## src/rtl/serial_pkg.sv

```systemverilog
// Shared definitions for the framed serial link (transmitter and receiver).
package serial_pkg;

  // Frame state encoding, shared with the matching receiver.
  typedef enum logic [1:0] {
    IDLE  = 2'd0,
    START = 2'd1,
    DATA  = 2'd2,
    STOP  = 2'd3
  } tx_state_e;

  // Line levels that frame every word.
  localparam logic LINE_IDLE = 1'b1;
  localparam logic START_BIT = 1'b0;
  localparam logic STOP_BIT  = 1'b1;

  // Counter width helper: clog2 with a floor of one bit.
  function automatic int cnt_width(input int n);
    return (n > 1) ? $clog2(n) : 1;
  endfunction

endpackage

```

## src/rtl/serial_tx_bit_timer.sv

```systemverilog
// Bit-period divider: counts 0..CLKS_PER_BIT-1 and pulses tick_o on the
// last cycle of each bit, i.e. the edge that forms the bit boundary.
module serial_tx_bit_timer
  import serial_pkg::*;
#(
  parameter int CLKS_PER_BIT = 4
) (
  input  logic clk_i,
  input  logic rst_i,
  input  logic clear_i,
  output logic tick_o
);

  localparam int CW = cnt_width(CLKS_PER_BIT);

  logic [CW-1:0] cnt_q;
  logic [CW-1:0] cnt_d;

  // Boundary tick; suppressed while held in clear.
  assign tick_o = !clear_i && (cnt_q == CW'(CLKS_PER_BIT - 1));

  // Next count: restart on clear or at a bit boundary.
  always_comb begin
    cnt_d = cnt_q + CW'(1);
    if (clear_i || tick_o) begin
      cnt_d = '0;
    end
  end

  // Divide counter register.
  always_ff @(posedge clk_i) begin
    if (rst_i) begin
      cnt_q <= '0;
    end else begin
      cnt_q <= cnt_d;
    end
  end

endmodule

```

## src/rtl/serial_tx.sv

```systemverilog
// Framed parallel-to-serial transmitter: start bit, WIDTH data bits LSB
// first, stop bit, each held CLKS_PER_BIT clocks.
// Handshake: a word transfers on a rising edge where VALID=1 and READY=1;
// VALID seen while READY=0 is ignored and D is not sampled.
module serial_tx
  import serial_pkg::*;
#(
  parameter int WIDTH        = 8,
  parameter int CLKS_PER_BIT = 4
) (
  input  logic             C,
  input  logic             R,
  input  logic [WIDTH-1:0] D,
  input  logic             VALID,
  output logic             READY,
  output logic             Q,
  output logic             BUSY,
  output tx_state_e        dbg_state_o
);

  localparam int BW = cnt_width(WIDTH);

  tx_state_e        state_q, state_d;
  logic [WIDTH-1:0] shift_q, shift_d;
  logic [BW-1:0]    bit_q, bit_d;
  logic             q_q, q_d;
  logic             ready_q, ready_d;
  logic             busy_q;
  logic             timer_clr;
  logic             tick;
  logic [WIDTH-1:0] shift_next;

  serial_tx_bit_timer #(
    .CLKS_PER_BIT(CLKS_PER_BIT)
  ) u_bit_timer (
    .clk_i   (C),
    .rst_i   (R),
    .clear_i (timer_clr),
    .tick_o  (tick)
  );

  assign shift_next  = shift_q >> 1;
  assign READY       = ready_q;
  assign BUSY        = busy_q;
  assign Q           = q_q;
  assign dbg_state_o = state_q;

  // Next-state and next-output logic; Q is computed one cycle ahead so the
  // line level is taken straight from a flop.
  always_comb begin
    state_d   = state_q;
    shift_d   = shift_q;
    bit_d     = bit_q;
    q_d       = q_q;
    ready_d   = ready_q;
    timer_clr = 1'b0;
    case (state_q)
      IDLE: begin
        timer_clr = 1'b1;
        if (VALID && ready_q) begin
          shift_d = D;
          state_d = START;
          q_d     = START_BIT;
          ready_d = 1'b0;
        end
      end
      START: begin
        if (tick) begin
          state_d = DATA;
          bit_d   = '0;
          q_d     = shift_q[0];
        end
      end
      DATA: begin
        if (tick) begin
          shift_d = shift_next;
          if (bit_q == BW'(WIDTH - 1)) begin
            state_d = STOP;
            q_d     = STOP_BIT;
          end else begin
            bit_d = bit_q + BW'(1);
            q_d   = shift_next[0];
          end
        end
      end
      STOP: begin
        if (tick) begin
          state_d = IDLE;
          ready_d = 1'b1;
          q_d     = LINE_IDLE;
        end
      end
      default: begin
        state_d = IDLE;
        ready_d = 1'b1;
        q_d     = LINE_IDLE;
      end
    endcase
  end

  // State, datapath and output registers; reset aborts any frame in flight.
  always_ff @(posedge C) begin
    if (R) begin
      state_q <= IDLE;
      shift_q <= '0;
      bit_q   <= '0;
      q_q     <= LINE_IDLE;
      ready_q <= 1'b1;
      busy_q  <= 1'b0;
    end else begin
      state_q <= state_d;
      shift_q <= shift_d;
      bit_q   <= bit_d;
      q_q     <= q_d;
      ready_q <= ready_d;
      busy_q  <= ~ready_d;
    end
  end

endmodule

```

## config.mk

```make
export PLATFORM = asap7
export DESIGN_NAME = serial_tx
export DESIGN_NICKNAME = d
export VERILOG_FILES = /design/src/rtl/serial_pkg.sv /design/src/rtl/serial_tx_bit_timer.sv /design/src/rtl/serial_tx.sv
export SDC_FILE = /design/constraint.sdc
export NUM_CORES = 1
export LEC_CHECK = 0
export ABC_CLOCK_PERIOD_IN_PS = 255
export CORE_UTILIZATION = 50
export CORNER = TC
export CTS_BUF_LIST = BUFx16f_ASAP7_75t_R
export DETAILED_ROUTE_END_ITERATION = 16
export DONT_BUFFER_PORTS = 1
export GPL_ROUTABILITY_DRIVEN = 1
export PLACE_DENSITY = 0.68
export SLEW_MARGIN = 10
export SYNTH_ARGS = -nofsm -noshare
export SYNTH_HDL_FRONTEND = slang
export SYNTH_SLANG_ARGS = --single-unit
```

## constraint.sdc

```tcl
# times in ps, capacitances in fF
create_clock -name C -period 255 [get_ports C]
set_input_delay 0 -clock C [delete_from_list [all_inputs] [get_ports C]]
set_output_delay 0 -clock C [all_outputs]
set_load 5 [all_outputs]
```

## asap7_excerpts/config.mk

```make
# Excerpt of asap7/config.mk
# A value set with ?= is a default, which the design's own settings replace.
export DONT_USE_CELLS          = *x1p*_ASAP7* *xp*_ASAP7*
export DONT_USE_CELLS          += SDF* ICG*
export IO_PLACER_H             ?= M4
export IO_PLACER_V             ?= M5
export PLACE_DENSITY ?= 0.60
export MIN_ROUTING_LAYER       ?= M2
export MIN_CLK_ROUTING_LAYER   ?= M4
export MAX_ROUTING_LAYER       ?= M7
```

## asap7_excerpts/tech.lef

```lef
# Excerpt of asap7/lef/asap7_tech_1x_201209.lef
LAYER M2
  TYPE ROUTING ;
  DIRECTION HORIZONTAL ;
  WIDTH 0.018 ;
  PITCH 0.045 0.036 ;
END M2
LAYER M3
  TYPE ROUTING ;
  DIRECTION VERTICAL ;
  PITCH 0.036 ;
  WIDTH 0.018 ;
END M3
LAYER M4
  TYPE ROUTING ;
  DIRECTION HORIZONTAL ;
  PITCH 0.048 ;
  WIDTH 0.024 ;
END M4
LAYER M5
  TYPE ROUTING ;
  DIRECTION VERTICAL ;
  PITCH 0.048 ;
  WIDTH 0.024 ;
END M5
LAYER M6
  TYPE ROUTING ;
  DIRECTION HORIZONTAL ;
  PITCH 0.064 ;
  WIDTH 0.032 ;
END M6
LAYER M7
  TYPE ROUTING ;
  DIRECTION VERTICAL ;
  PITCH 0.064 ;
  WIDTH 0.032 ;
  TYPE ROUTING ;
  DIRECTION VERTICAL ;
END M7
# Excerpt of asap7/lef/asap7sc7p5t_28_R_1x_220121a.lef
SITE asap7sc7p5t
  CLASS CORE ;
  SIZE 0.054 BY 0.270 ;
END asap7sc7p5t
```

## asap7_excerpts/setRC.tcl

```tcl
# Excerpt of asap7/setRC.tcl
# Resistance in kohm and capacitance in fF, per um of wire. Final timing uses extracted values instead.
set_layer_rc -layer M2 -resistance 4.62311E-02 -capacitance 1.84542E-01
set_layer_rc -layer M3 -resistance 3.63251E-02 -capacitance 1.53955E-01
set_layer_rc -layer M4 -resistance 2.03083E-02 -capacitance 1.89434E-01
set_layer_rc -layer M5 -resistance 1.93005E-02 -capacitance 1.71593E-01
set_layer_rc -layer M6 -resistance 1.18619E-02 -capacitance 1.76146E-01
set_layer_rc -layer M7 -resistance 1.25311E-02 -capacitance 1.47030E-01
set_wire_rc -signal -resistance 3.23151E-02 -capacitance 1.73323E-01
set_wire_rc -clock -resistance 5.13971E-02 -capacitance 1.44549E-01
```

## asap7_excerpts/cells.lib

```liberty
/* Excerpt of the cell library that the flow read, with its values unchanged. It holds, for a
   selection of cell families, the type with the most instances after synthesis of run 1. Some cells
   of the worst setup path after synthesis of run 1 are included. Delay tables are given for some
   arcs of that path, cut to the rows and columns near its slews and loads. Where several tables fit
   an arc's edges, the slowest sets its delay; tables that set no delay on this path are left out.
   The other tables are samples, cut to their first index points. Units and nominal conditions, the
   same in each file, are given once. Everything else is left out. */
/* asap7/lib/NLDM/asap7sc7p5t_AO_RVT_TT_nldm_211120.lib.gz */
library (asap7sc7p5t_AO_RVT_TT_nldm_211120) {
  delay_model : table_lookup;
  capacitive_load_unit (1,ff);
  leakage_power_unit : "1pW";
  time_unit : "1ps";
  voltage_unit : "1V";
  nom_temperature : 25;
  nom_voltage : 0.7;
  operating_conditions (PVT_0P7V_25C) {
    process : 1;
    temperature : 25;
    voltage : 0.7;
  }
  lu_table_template (delay_template_7x7_x1) {
    variable_1 : input_net_transition;
    variable_2 : total_output_net_capacitance;
  }
  power_lut_template (power_template_7x7_x1) {
    variable_1 : input_transition_time;
    variable_2 : total_output_net_capacitance;
  }
  cell (AO21x1_ASAP7_75t_R) {
    area : 0.08748;
    leakage_power () {
      value : 121.333;
    }
    pin (Y) {
      direction : output;
      function : "(A1 * A2) + (B)";
      internal_power () {
        related_pin : "B";
        when : "(!A1 * !A2)";
        rise_power (power_template_7x7_x1) {
          index_1 ("5, 10, 20");
          index_2 ("0.72, 1.44, 2.88");
          values ( \
            "0.101072, 0.105126, 0.108445", \
            "0.096912, 0.100737, 0.104178", \
            "0.092836, 0.0960597, 0.100402" \
          );
        }
      }
    }
    pin (A1) {
      direction : input;
      capacitance : 0.556025;
    }
    pin (A2) {
      direction : input;
      capacitance : 0.57002;
    }
    pin (B) {
      direction : input;
      capacitance : 0.570737;
    }
  }
  cell (AO22x2_ASAP7_75t_R) {
    area : 0.1458;
    pin (Y) {
      direction : output;
      function : "(A1 * A2) + (B1 * B2)";
      timing () {
        related_pin : "A2";
        timing_sense : positive_unate;
        timing_type : combinational;
        when : "(A1 * !B1 * B2)";
        cell_fall (delay_template_7x7_x1) {
          index_1 ("10, 20, 40");
          index_2 ("1.44, 2.88");
          values ( \
            "27.2748, 30.7822", \
            "29.8094, 33.3135", \
            "34.6502, 38.1389" \
          );
        }
      }
    }
    pin (A1) {
      direction : input;
      capacitance : 0.510194;
    }
    pin (A2) {
      direction : input;
      capacitance : 0.558678;
    }
    pin (B1) {
      direction : input;
      capacitance : 0.546109;
    }
    pin (B2) {
      direction : input;
      capacitance : 0.584891;
    }
  }
}
/* asap7/lib/NLDM/asap7sc7p5t_INVBUF_RVT_TT_nldm_220122.lib.gz */
library (asap7sc7p5t_INVBUF_RVT_TT_nldm_211120) {
  lu_table_template (delay_template_7x7_x1) {
    variable_1 : input_net_transition;
    variable_2 : total_output_net_capacitance;
  }
  cell (BUFx6f_ASAP7_75t_R) {
    area : 0.1458;
    pin (Y) {
      direction : output;
      function : "A";
      timing () {
        related_pin : "A";
        timing_sense : positive_unate;
        timing_type : combinational;
        cell_fall (delay_template_7x7_x1) {
          index_1 ("10, 20");
          index_2 ("5.76, 11.52");
          values ( \
            "19.9362, 23.7036", \
            "23.4789, 27.2467" \
          );
        }
      }
    }
    pin (A) {
      direction : input;
      capacitance : 1.20287;
    }
  }
  cell (INVx1_ASAP7_75t_R) {
    area : 0.04374;
    leakage_power () {
      value : 51.1588;
    }
    pin (Y) {
      direction : output;
      function : "!A";
    }
    pin (A) {
      direction : input;
      capacitance : 0.619928;
    }
  }
}
/* asap7/lib/NLDM/asap7sc7p5t_OA_RVT_TT_nldm_211120.lib.gz */
library (asap7sc7p5t_OA_RVT_TT_nldm_211120) {
  lu_table_template (delay_template_7x7_x1) {
    variable_1 : input_net_transition;
    variable_2 : total_output_net_capacitance;
  }
  cell (OA211x2_ASAP7_75t_R) {
    area : 0.11664;
    pin (Y) {
      direction : output;
      function : "(A1 * B * C) + (A2 * B * C)";
      timing () {
        related_pin : "A1";
        timing_sense : positive_unate;
        timing_type : combinational;
        cell_rise (delay_template_7x7_x1) {
          index_1 ("20, 40");
          index_2 ("1.44, 2.88");
          values ( \
            "30.5091, 34.6449", \
            "36.2462, 40.3988" \
          );
        }
      }
    }
    pin (A1) {
      direction : input;
      capacitance : 0.488092;
    }
    pin (A2) {
      direction : input;
      capacitance : 0.516908;
    }
    pin (B) {
      direction : input;
      capacitance : 0.393812;
    }
    pin (C) {
      direction : input;
      capacitance : 0.404454;
    }
  }
}
/* asap7/lib/NLDM/asap7sc7p5t_SEQ_RVT_TT_nldm_220123.lib */
library (asap7sc7p5t_SEQ_RVT_TT_nldm_220123) {
  lu_table_template (delay_template_7x7) {
    variable_1 : input_net_transition;
    variable_2 : total_output_net_capacitance;
  }
  power_lut_template (passive_power_template_7x1) {
    variable_1 : input_transition_time;
  }
  cell (DFFHQNx1_ASAP7_75t_R) {
    area : 0.2916;
    leakage_power () {
      value : 229.737;
    }
    pin (QN) {
      direction : output;
      function : "IQN";
      timing () {
        related_pin : "CLK";
        timing_sense : non_unate;
        timing_type : rising_edge;
        cell_fall (delay_template_7x7) {
          index_1 ("5, 10, 20");
          index_2 ("2.88, 5.76, 11.52");
          values ( \
            "58.9449, 71.3712, 92.0028", \
            "60.6831, 73.1098, 93.7363", \
            "63.9543, 76.3841, 97.0178" \
          );
        }
      }
    }
    pin (CLK) {
      direction : input;
      capacitance : 0.474736;
      internal_power () {
        when : "(!D * !QN)";
        fall_power (passive_power_template_7x1) {
          index_1 ("5, 10, 20");
          values ( \
            "0.573837, 0.570405, 0.564506" \
          );
        }
      }
    }
    pin (D) {
      direction : input;
      capacitance : 0.558822;
    }
    ff (IQN,IQNN) {
      clocked_on : "CLK";
      next_state : "!D";
    }
  }
}
/* asap7/lib/NLDM/asap7sc7p5t_SIMPLE_RVT_TT_nldm_211120.lib.gz */
library (asap7sc7p5t_SIMPLE_RVT_TT_nldm_211120) {
  lu_table_template (delay_template_7x7_x1) {
    variable_1 : input_net_transition;
    variable_2 : total_output_net_capacitance;
  }
  cell (AND2x4_ASAP7_75t_R) {
    area : 0.1458;
    pin (Y) {
      direction : output;
      function : "(A * B)";
      timing () {
        related_pin : "A";
        timing_sense : positive_unate;
        timing_type : combinational;
        cell_fall (delay_template_7x7_x1) {
          index_1 ("40, 80");
          index_2 ("2.88, 5.76, 11.52");
          values ( \
            "31.4456, 34.5488, 39.899", \
            "40.9609, 44.3947, 49.9435" \
          );
        }
      }
    }
    pin (A) {
      direction : input;
      capacitance : 1.02282;
    }
    pin (B) {
      direction : input;
      capacitance : 0.986417;
    }
  }
  cell (NAND2x2_ASAP7_75t_R) {
    area : 0.1458;
    pin (Y) {
      direction : output;
      function : "(!A) + (!B)";
      timing () {
        related_pin : "B";
        timing_sense : negative_unate;
        timing_type : combinational;
        cell_rise (delay_template_7x7_x1) {
          index_1 ("5, 10, 20");
          index_2 ("2.88, 5.76, 11.52");
          values ( \
            "11.6375, 17.5814, 29.141", \
            "13.3457, 19.2224, 30.8196", \
            "16.9193, 22.8014, 34.3481" \
          );
        }
      }
    }
    pin (A) {
      direction : input;
      capacitance : 1.92205;
    }
    pin (B) {
      direction : input;
      capacitance : 2.03952;
    }
  }
}
```

; Use of the excerpt's cells after synthesis of run 1
[synth_cell_usage]
columns = cell, count, area_um2
row1 = AO21x1, 19, 1.662
row2 = INVx1, 19, 0.831
row3 = DFFHQNx1, 18, 5.249
row4 = OA211x2, 10, 1.166
row5 = BUFx6f, 4, 0.583
row6 = AND2x4, 1, 0.146
row7 = AO22x2, 1, 0.146
row8 = NAND2x2, 1, 0.146
row9 = other types (18), 43, 4.112
row10 = total, 116, 14.041

; Worst setup path after synthesis of run 1, arc by arc
; OpenSTA, ideal clock, no wires.
[synth_launch]
path_type = register -> register
launch_clk_at_ps = 0.0
[synth_arcs]
columns = cell, arc, edges, input_slew_ps, fanout, load_fF, cell_delay_ps, t_out_ps
row1 = DFFHQNx1, CLK -> QN, rise -> fall, 0.0, 7, 5.73, 69.5, 69.5
row2 = AND2x4, A -> Y, fall -> fall, 52.9, 4, 2.53, 34.1, 103.6
row3 = AO22x2, A2 -> Y, fall -> fall, 10.7, 1, 1.20, 26.9, 130.5
row4 = BUFx6f, A -> Y, fall -> fall, 11.1, 9, 6.60, 20.9, 151.4
row5 = NAND2x2, B -> Y, fall -> rise, 12.2, 7, 3.38, 15.2, 166.5
row6 = OA211x2, A1 -> Y, rise -> rise, 22.1, 1, 0.56, 28.6, 195.1
[synth_path_end]
arrival_time_ps = 195.1
required_time_ps = 234.9
path_slack_ps = 39.8

==> out/metrics.csv, run 1 <==
metric;value;unit
status;complete, but fails checks;
violated checks;hold timing;
Max-cap violations;0;
sequential fraction of the synthesis area;0.374;
skew final;1.60;ps
Final HPWL DP;170;µm
crit end category;flip-flop;
Yosys reg bits;18;
Pins Over Slew Limit;0;
fin cells;157;
share of layout cells above drive strength 1;0.303;
worst IR drop on VDD;0.00897;V
Least-Margin Pin Slew;84.2;ps
leakage;14.0;nW
Total Routed Length;230;µm
mean routed wirelength per cell;1.46;µm
Post-synth ARST share;0;
Area growth syn-to-layout;13.0;%
final worst slack;17.0;ps
CTS Buf Count;3;
Hold Slack;-0.448;ps
gr usage total;0.0581;
cell count after synthesis;116;
worst path arrival time;263;ps
Clock power frac;0.463;
Final ANT Viol Nets;0;
I/O Buffers;0;
die height;7.30;µm
hold-fix buffers at CTS;4;
die footprint;53.3;µm²
vias in the first global route;967;
# IOs;16;
DP Cell Count;150;
Design Area, Final;15.9;µm²
setup TNS;0;ps
worst-skew pair later-pin latency;36;ps
initial core utilization;0.523;
first-pass GRT wire length;386;µm
Comb pwr share;0.141;
largest net degree at the start of global routing;13;
startpoint types;flip-flop;
synth warn;1;
FMAX;4.20;GHz
internal power;190;µW
starting DRC count in detailed routing;18;
register share of total power;0.396;
Final Net Count;132;
Slew HR;0.737;
unrepaired setup endpoints after global routing;no;
Synth Cell Area;14.0;µm²
n_diodes;0;
core area;26.9;µm²
Net Sw Frac;0.218;
Place WS;14.2;ps
crit share post-route;0.933;
Post-CTS Setup Repair Bufs;0;
Routed M2 length;95;µm
Sw Pwr;53.2;µW
placed instance area;14.6;µm²
Syn Area/Cell;0.121;µm²
Root Driver;BUFx16f;
final setup fails;0;
total clock sinks;18;
Rows;19;
grt total ovfl;0;
maximum clock path buffer count;2;
highest metal used;M5;
Final Wtd Congestion;0.477;
DR pass1 iterations;3;
clk slew on worst S/H paths;10;ps
CP Max Fanout;11;
DR vias;974;
Die Span X;7.30;µm
Mapped Nets;127;
WS Path Type;reg -> reg;
final hold viol count;1;
Distinct cells, synth;26;
Power Dens Cells;15400;nW/µm²
DRC errors left;0;
Total Power;244;µW
CTS tree;built;
CTS HTree Levels;1;
# resized after CTS;0;
Most used DFF post-synth;DFFHQNx1;
Period minus WS final;238;ps
Via density;6.20;
DR WL M3;104;µm
M4 Wirelength;23;µm
Core Util, Final;0.590;
worst hold path class;in -> reg;
worst path required time;280;ps
[metal layers]
layer	track usage	vias up
M7	0	-
M6	0	0
M5	0.0241	0
M4	0.0219	11
M3	0.105	54
M2	0.135	511
M1	-	398
[cell usage after synthesis, types with 2 or more instances]
library cell,n,share of area
OR2x2,2,0.012
DFFHQNx1,18,0.37
AND2x2,2,0.012
BUFx6f,4,0.042
OAI21x1,2,0.017
OA211x2,10,0.083
XOR2x2,2,0.023
NAND2x1,4,0.025
INVx1,19,0.059
OR4x1,2,0.015
AO21x1,19,0.12
OA21x2,3,0.022
OR3x1,3,0.019
AND3x1,11,0.069
BUFx2,3,0.016
INVx2,2,0.0083
[worst max-delay path: stages (launching register included)]
cell,delay (ps)
DFFHQNx1,77
INVx2,34
NAND2x1,51
OA211x2,42
OA21x2,22
[final cells by class]
class / count / area (µm²)
repair buffers: 8 / 0.642
well taps: 38 / 1.11
inverters: 21 / 0.948
clock buffers: 3 / 0.962
flip-flops and latches: 18 / 5.25
multi-input cells: 69 / 6.95
fillers: 139 / 11.0
[final timing paths]
check,startpoint,to,slack [ps],cells after the start
max,dbg_state_o[1],dbg_state_o[0],17,4
min reg2reg,u_bit_timer.cnt_q[0],u_bit_timer.cnt_q[0],68,1
max reg2reg,dbg_state_o[1],dbg_state_o[0],17,4
min,D[1],shift_q[1],-0.4,2
[logic make-up after synthesis]
logic type,count (synthesis),share of synthesized area
buffers and inverters,29,0.131
XOR/XNOR,3,0.0343
AND/OR/NAND/NOR,29,0.194
flip-flops,18,0.374
AO/OA/AOI/OAI,37,0.267
[placed cells by master, fill, tap and decap left out, drive strengths merged]
| cell | instances |
|---|---|
| XNOR2 | 1 |
| NAND2 | 5 |
| INV | 21 |
| AND2 | 3 |
| AND3 | 11 |
| XOR2 | 2 |
| AO21 | 19 |
| BUF | 11 |
| NOR2 | 1 |
| OR2 | 2 |
| OR3 | 3 |
| AND4 | 1 |
| AO32 | 1 |
| OA21 | 3 |
| AO22 | 1 |
| OR5 | 1 |
| OA211 | 10 |
| DFFHQN | 18 |
| OAI21 | 2 |
| OR4 | 2 |
| AOI21 | 1 |
[sequential cells by signal, indices dropped and copies added, names as in the netlist]
register,flops
BUSY,1
Q,1
READY,1
bit_q,3
dbg_state_o,2
shift_q,8
u_bit_timer.cnt_q,2
[power groups by stage]
stage                     registers, mW  clock network (mW)  logic, mW
after floorplan                  0.0966                   0     0.0343
after global placement           0.0981                   0     0.0323
after detailed placement         0.0982                   0     0.0325
after CTS                        0.0965               0.113     0.0343
after global routing             0.0967               0.116     0.0359
final                            0.0964               0.113     0.0343
No activity file was read; power rests on OpenSTA's default activity.
==> inputs of run 2 (changes only) <==
CORE_ASPECT_RATIO = 0.5   (was default)
CORE_UTILIZATION = 25   (was 50)
PLACE_DENSITY = default   (was 0.68)
==> run 2 against run 1 <==
The flow now finishes without violations. Final cell count rose by 5.7%. Clock skew up 0.56 ps. Routed wire length rose by 8.3%. Sequential share of layout area down 1.3 points. Critical path depth unchanged. Utilization is 28 points lower. Cell area grew 4.1%. Clock power up 4%. Count of clock-buffer cells in the layout unchanged. Die area up 73%. Combinational power increased by 5%. Critical path type unchanged.
==> out/metrics.csv, run 2 (synthesis results as in run 1) <==
metric;value;unit
worst hold path class;in -> reg;
Least-Margin Pin Slew;87.4;ps
DR vias;1009;
worst-skew pair later-pin latency;37;ps
CP top delay family;flip-flops;
final worst slack;20.9;ps
# resized after CTS;0;
Period minus WS final;234;ps
grt total ovfl;0;
DR pass1 iterations;3;
CP Max Fanout;11;
# IOs;16;
worst path required time;279;ps
mean routed wirelength per cell;1.50;µm
Total Routed Length;249;µm
starting DRC count in detailed routing;19;
Via density;6.08;
most frequent cells in the layout;INVx1, AO21x1, DFFHQNx1;
clk slew on worst S/H paths;11;ps
gr usage total;0.0357;
placed instance area;14.7;µm²
CTS tree;built;
DP Cell Count;151;
crit share post-route;0.918;
CTS Buf Count;3;
Pins Over Slew Limit;0;
total clock sinks;18;
skew final;2.16;ps
Final Net Count;140;
startpoint types;flip-flop;
Area growth syn-to-layout;17.6;%
n_diodes;0;
Place WS;19.5;ps
FMAX;4.27;GHz
Max stage delay cell, worst path;DFFHQNx1;
die height;7.30;µm
die footprint;92.0;µm²
Final Wtd Congestion;0.485;
Biggest register;shift_q;
Die Span X;12.6;µm
CTS HTree Levels;1;
DRC errors left;0;
maximum clock path buffer count;2;
Slew HR;0.727;
Max-cap violations;0;
largest net degree at the start of global routing;13;
crit end category;flip-flop;
WS Path Type;reg -> reg;
delay of the slowest critical-path stage;76;ps
worst path arrival time;259;ps
DR WL M3;114;µm
share of layout cells above drive strength 1;0.352;
Final HPWL DP;178;µm
status;complete, no violations;
Design Area, Final;16.5;µm²
Final ANT Viol Nets;0;
Routed M2 length;103;µm
Largest register FFs;8;
final hold viol count;0;
first-pass GRT wire length;417;µm
I/O Buffers;0;
setup TNS;0;ps
worst IR drop on VDD;0.00426;V
Largest regs;shift_q (8), bit_q (3);
leakage;14.7;nW
unrepaired setup endpoints after global routing;no;
CP bufs+invs;1;
core area;54.0;µm²
Root Driver;BUFx16f;
vias in the first global route;994;
fin cells;166;
CP Cell Sequence;INVx2 > NAND2x1 > OA211x2 > OA21x2;
M4 Wirelength;15;µm
Rows;19;
initial core utilization;0.260;
Power Dens Cells;15100;nW/µm²
final setup fails;0;
Hold Slack;1.00;ps
run 2: routing by layer:
layer,track usage,vias up,share of wire
M4,0.0162,16,0.060
M5,0.0165,0,0.060
M3,0.0742,48,0.46
M2,0.0685,530,0.41
M6,0,0,0
M1,-,415,-
M7,0,-,0
run 2: worst paths after layout:
kind                   startpoint                    to  slack, ps  depth (start not counted)
max                dbg_state_o[1]        dbg_state_o[0]         21                          4
max reg2reg        dbg_state_o[1]        dbg_state_o[0]         21                          4
min reg2reg  u_bit_timer.cnt_q[0]  u_bit_timer.cnt_q[0]         68                          1
min                         VALID                 READY          1                          3
run 2: metrics by stage:
stage	power, mW	util
6_report	0.250	0.306
5_1_grt	0.256	0.306
4_1_cts	0.251	0.306
3_5_place_dp	0.131	0.272
3_3_place_gp	0.131	0.272
2_1_floorplan	0.131	-
run 2: cell type report:
cell class	count	area [µm²]
Clock inverter	1	0.0583
Fill cell	257	37.5
Multi-Input combinational cell	69	6.95
Tap cell	38	1.11
Inverter	21	0.948
Timing Repair Buffer	16	1.24
Clock buffer	3	0.962
Sequential cell	18	5.25
run 2: power by group:
| part | total, mW | internal (mW) | switching, mW |
|---|---|---|---|
| Sequential | 0.0961 | 0.0924 | 0.00365 |
| Clock | 0.118 | 0.0824 | 0.0353 |
| Combinational | 0.0361 | 0.0178 | 0.0183 |
| Total | 0.250 | 0.193 | 0.0573 |
run 2: repair_timing:
| action | CTS | global route |
|---|---|---|
| setup buffers | 0 | 0 |
| endpoints found under the hold margin | 15 | 0 |
| hold buffers | 11 | 0 |
run 2: worst reg2reg max path: cells and delay by family (launching register included):
kind,cells,stage delay [ps]
DFF,1,76
AOI/OAI and AO/OA,2,65
and+or+nand+nor,1,50
buffers and inverters,1,30
==> inputs of run 3 (changes only) <==
SYNTH_HIERARCHICAL = 1   (was default)
SYNTH_MINIMUM_KEEP_SIZE = 0   (was default)
==> run 3 against run 2 <==
Synthesized area increased by 6.6%. Final cell count decreased by 4.8%. First-iteration DRC count decreased by 84%. Routed wire length decreased by 4.0%. Flip-flop and latch count unchanged. Non-clock buffer count unchanged. Critical path depth increased by 1. Cell area increased by 3.8%. Sequential share of layout area decreased by 1.2 points. Register-to-register slack got worse by 13 ps. Critical path type unchanged. Critical endpoint is now shift_q[0]. Highest routed layer unchanged.
==> out/metrics.csv, run 3 <==
metric;value;unit
status;complete, no violations;
Max stage delay cell, worst path;DFFHQNx1;
leakage;14.6;nW
core area;56.0;µm²
Period minus WS final;248;ps
DP Cell Count;144;
DR pass1 iterations;3;
Net Sw Frac;0.235;
final setup fails;0;
Max-cap violations;0;
Synth top cells by count;DFFHQNx1, OR3x1, OAI21x1;
unrepaired setup endpoints after global routing;yes;
first-pass GRT wire length;396;µm
total clock sinks;18;
setup TNS;0;ps
crit share post-route;0.971;
Syn Area/Cell;0.139;µm²
final hold viol count;0;
Most used DFF post-synth;DFFHQNx1;
startpoint types;flip-flop;
most frequent cells in the layout;DFFHQNx1, OR3x1, BUFx2;
vias in the first global route;910;
Core Util, Final;0.306;
internal power;188;µW
Biggest register;shift_q;
Design Area, Final;17.1;µm²
Final Wtd Congestion;0.501;
Pins Over Slew Limit;0;
FMAX;4.04;GHz
CP top delay family;compound AO/OA/AOI/OAI gates;
largest net degree at the start of global routing;21;
worst-skew pair later-pin latency;36;ps
I/O Buffers;0;
Largest regs;shift_q (8), bit_q (3);
Area growth syn-to-layout;14.5;%
placed instance area;15.4;µm²
Via density;6.29;
share of Yosys cell area claimed by the top area cell type;0.351;
worst path required time;282;ps
Total Routed Length;239;µm
mean routed wirelength per cell;1.51;µm
CP bufs+invs;1;
grt total ovfl;0;
final worst slack;7.41;ps
WHS Path Cells;2;
Post-CTS Setup Repair Bufs;0;
sequential fraction of the synthesis area;0.351;
Distinct cells, synth;26;
die height;7.47;µm
Fillers;249;
hold_sp;R;
crit end category;flip-flop;
CTS Buf Count;3;
register share of total power;0.390;
Reg-to-Reg Start;dbg_state_o[1];
CP Cell Sequence;BUFx5 > AND2x2 > AO22x2 > NAND2x2 > AOI211x1;
# IOs;16;
maximum clock path buffer count;2;
n_diodes;0;
synth warn;33;
CTS tree;built;
RR Endpoint;shift_q[0];
Synth Cell Area;15.0;µm²
cell count after synthesis;108;
initial core utilization;0.268;
die footprint;96.7;µm²
Comb pwr share;0.139;
largest area contributor in the netlist;DFFHQNx1;
Place WS;5.67;ps
Yosys reg bits;18;
count leader, synth;DFFHQNx1;
worst path arrival time;274;ps
clk slew on worst S/H paths;10;ps
Clock power frac;0.471;
worst reg2reg setup slack;7;ps
Area contributors post-synth;DFFHQNx1, AOI211x1, OAI21x1;
Root Driver;BUFx16f;
DR vias;994;
Rows;19;
WS Path Type;reg -> reg;
Power Dens Cells;14300;nW/µm²
Slew HR;0.771;
skew final;1.40;ps
share of layout cells above drive strength 1;0.375;
Least-Margin Pin Slew;73.4;ps
Die Span X;12.9;µm
commonest non-fill, non-tap cell in the layout;DFFHQNx1;
Register-to-Register Path Depth;5;
fin cells;158;
Final ANT Viol Nets;0;
delay of the slowest critical-path stage;60;ps
DRC errors left;0;
Sw Pwr;57.9;µW
worst hold path class;in -> reg;
CP Max Fanout;20;
Post-synth ARST share;0;
gr usage total;0.0312;
Final HPWL DP;173;µm
starting DRC count in detailed routing;3;
Largest register FFs;8;
CTS HTree Levels;1;
worst IR drop on VDD;0.00521;V
hold endpoint;shift_q[7];
Final Net Count;132;
Mapped Nets;119;
==> run 3: stage by stage <==
step	total power, mW	hold WS, ps
6_report	0.246	0.0256
5_1_grt	0.253	2.18
4_1_cts	0.248	0.257
3_5_place_dp	0.127	-3.09
3_3_place_gp	0.127	-3.23
2_1_floorplan	0.130	10.7
==> run 3: power groups by stage <==
stage | registers (mW) | logic [mW] | clock network, mW
2_1_floorplan | 0.0970 | 0.0332 | 0
3_3_place_gp | 0.0977 | 0.0298 | 0
3_5_place_dp | 0.0976 | 0.0299 | 0
4_1_cts | 0.0959 | 0.0344 | 0.118
5_1_grt | 0.0960 | 0.0359 | 0.121
6_report | 0.0958 | 0.0343 | 0.116
==> run 3: timing repair <==
item / CTS / global route
hold buffers: 10 / 0
resized for setup: 0 / 2
setup endpoints to repair: 0 / 7
hold endpoints to repair: 17 / 0
==> run 3: worst register-to-register path, stage delays in order, from the launching register on <==
cell	delay, ps
DFFHQNx1	60
BUFx5	44
AND2x2	32
AO22x2	41
NAND2x2	35
AOI211x1	27
==> run 3: final cells by class <==
type | count | area, µm² | share of cell area
clock buffer | 3 | 0.962 | 0.0561
tap | 38 | 1.11 | 0.0646
multi-input combinational | 69 | 7.79 | 0.454
inverter | 13 | 0.642 | 0.0374
sequential | 18 | 5.25 | 0.306
clock inverter | 1 | 0.0583 | 0.00340
timing repair buffer | 16 | 1.34 | 0.0782
==> run 3: worst max-delay path by stage <==
stage	startpoint	end	slack, ps	depth (start not counted)
after floorplan	dbg_state_o[1]	dbg_state_o[0]	-17	9
after global placement	dbg_state_o[0]	dbg_state_o[0]	5	7
after detailed placement	dbg_state_o[0]	dbg_state_o[0]	6	7
after CTS	dbg_state_o[1]	shift_q[0]	4	5
after global routing	dbg_state_o[1]	shift_q[0]	-0.6	5
final	dbg_state_o[1]	shift_q[0]	7	5
==> run 3: routing by layer <==
metal / wire length, µm / part of all wire / GRT usage / vias up
M1: - / - / - / 402
M2: 98 / 0.41 / 0.0707 / 532
M3: 108 / 0.45 / 0.0559 / 44
M4: 13 / 0.054 / 0.0108 / 16
M5: 18 / 0.075 / 0.0163 / 0
M6: 0 / 0 / 0 / 0
M7: 0 / 0 / 0 / -
==> run 3: cell families after synthesis <==
kind of cell	Yosys count	synth area share
AOI/OAI and AO/OA	32	0.274
xor gates and xnor gates	2	0.0224
buffers and inverters	21	0.133
DFF	18	0.351
and+or+nand+nor	35	0.220
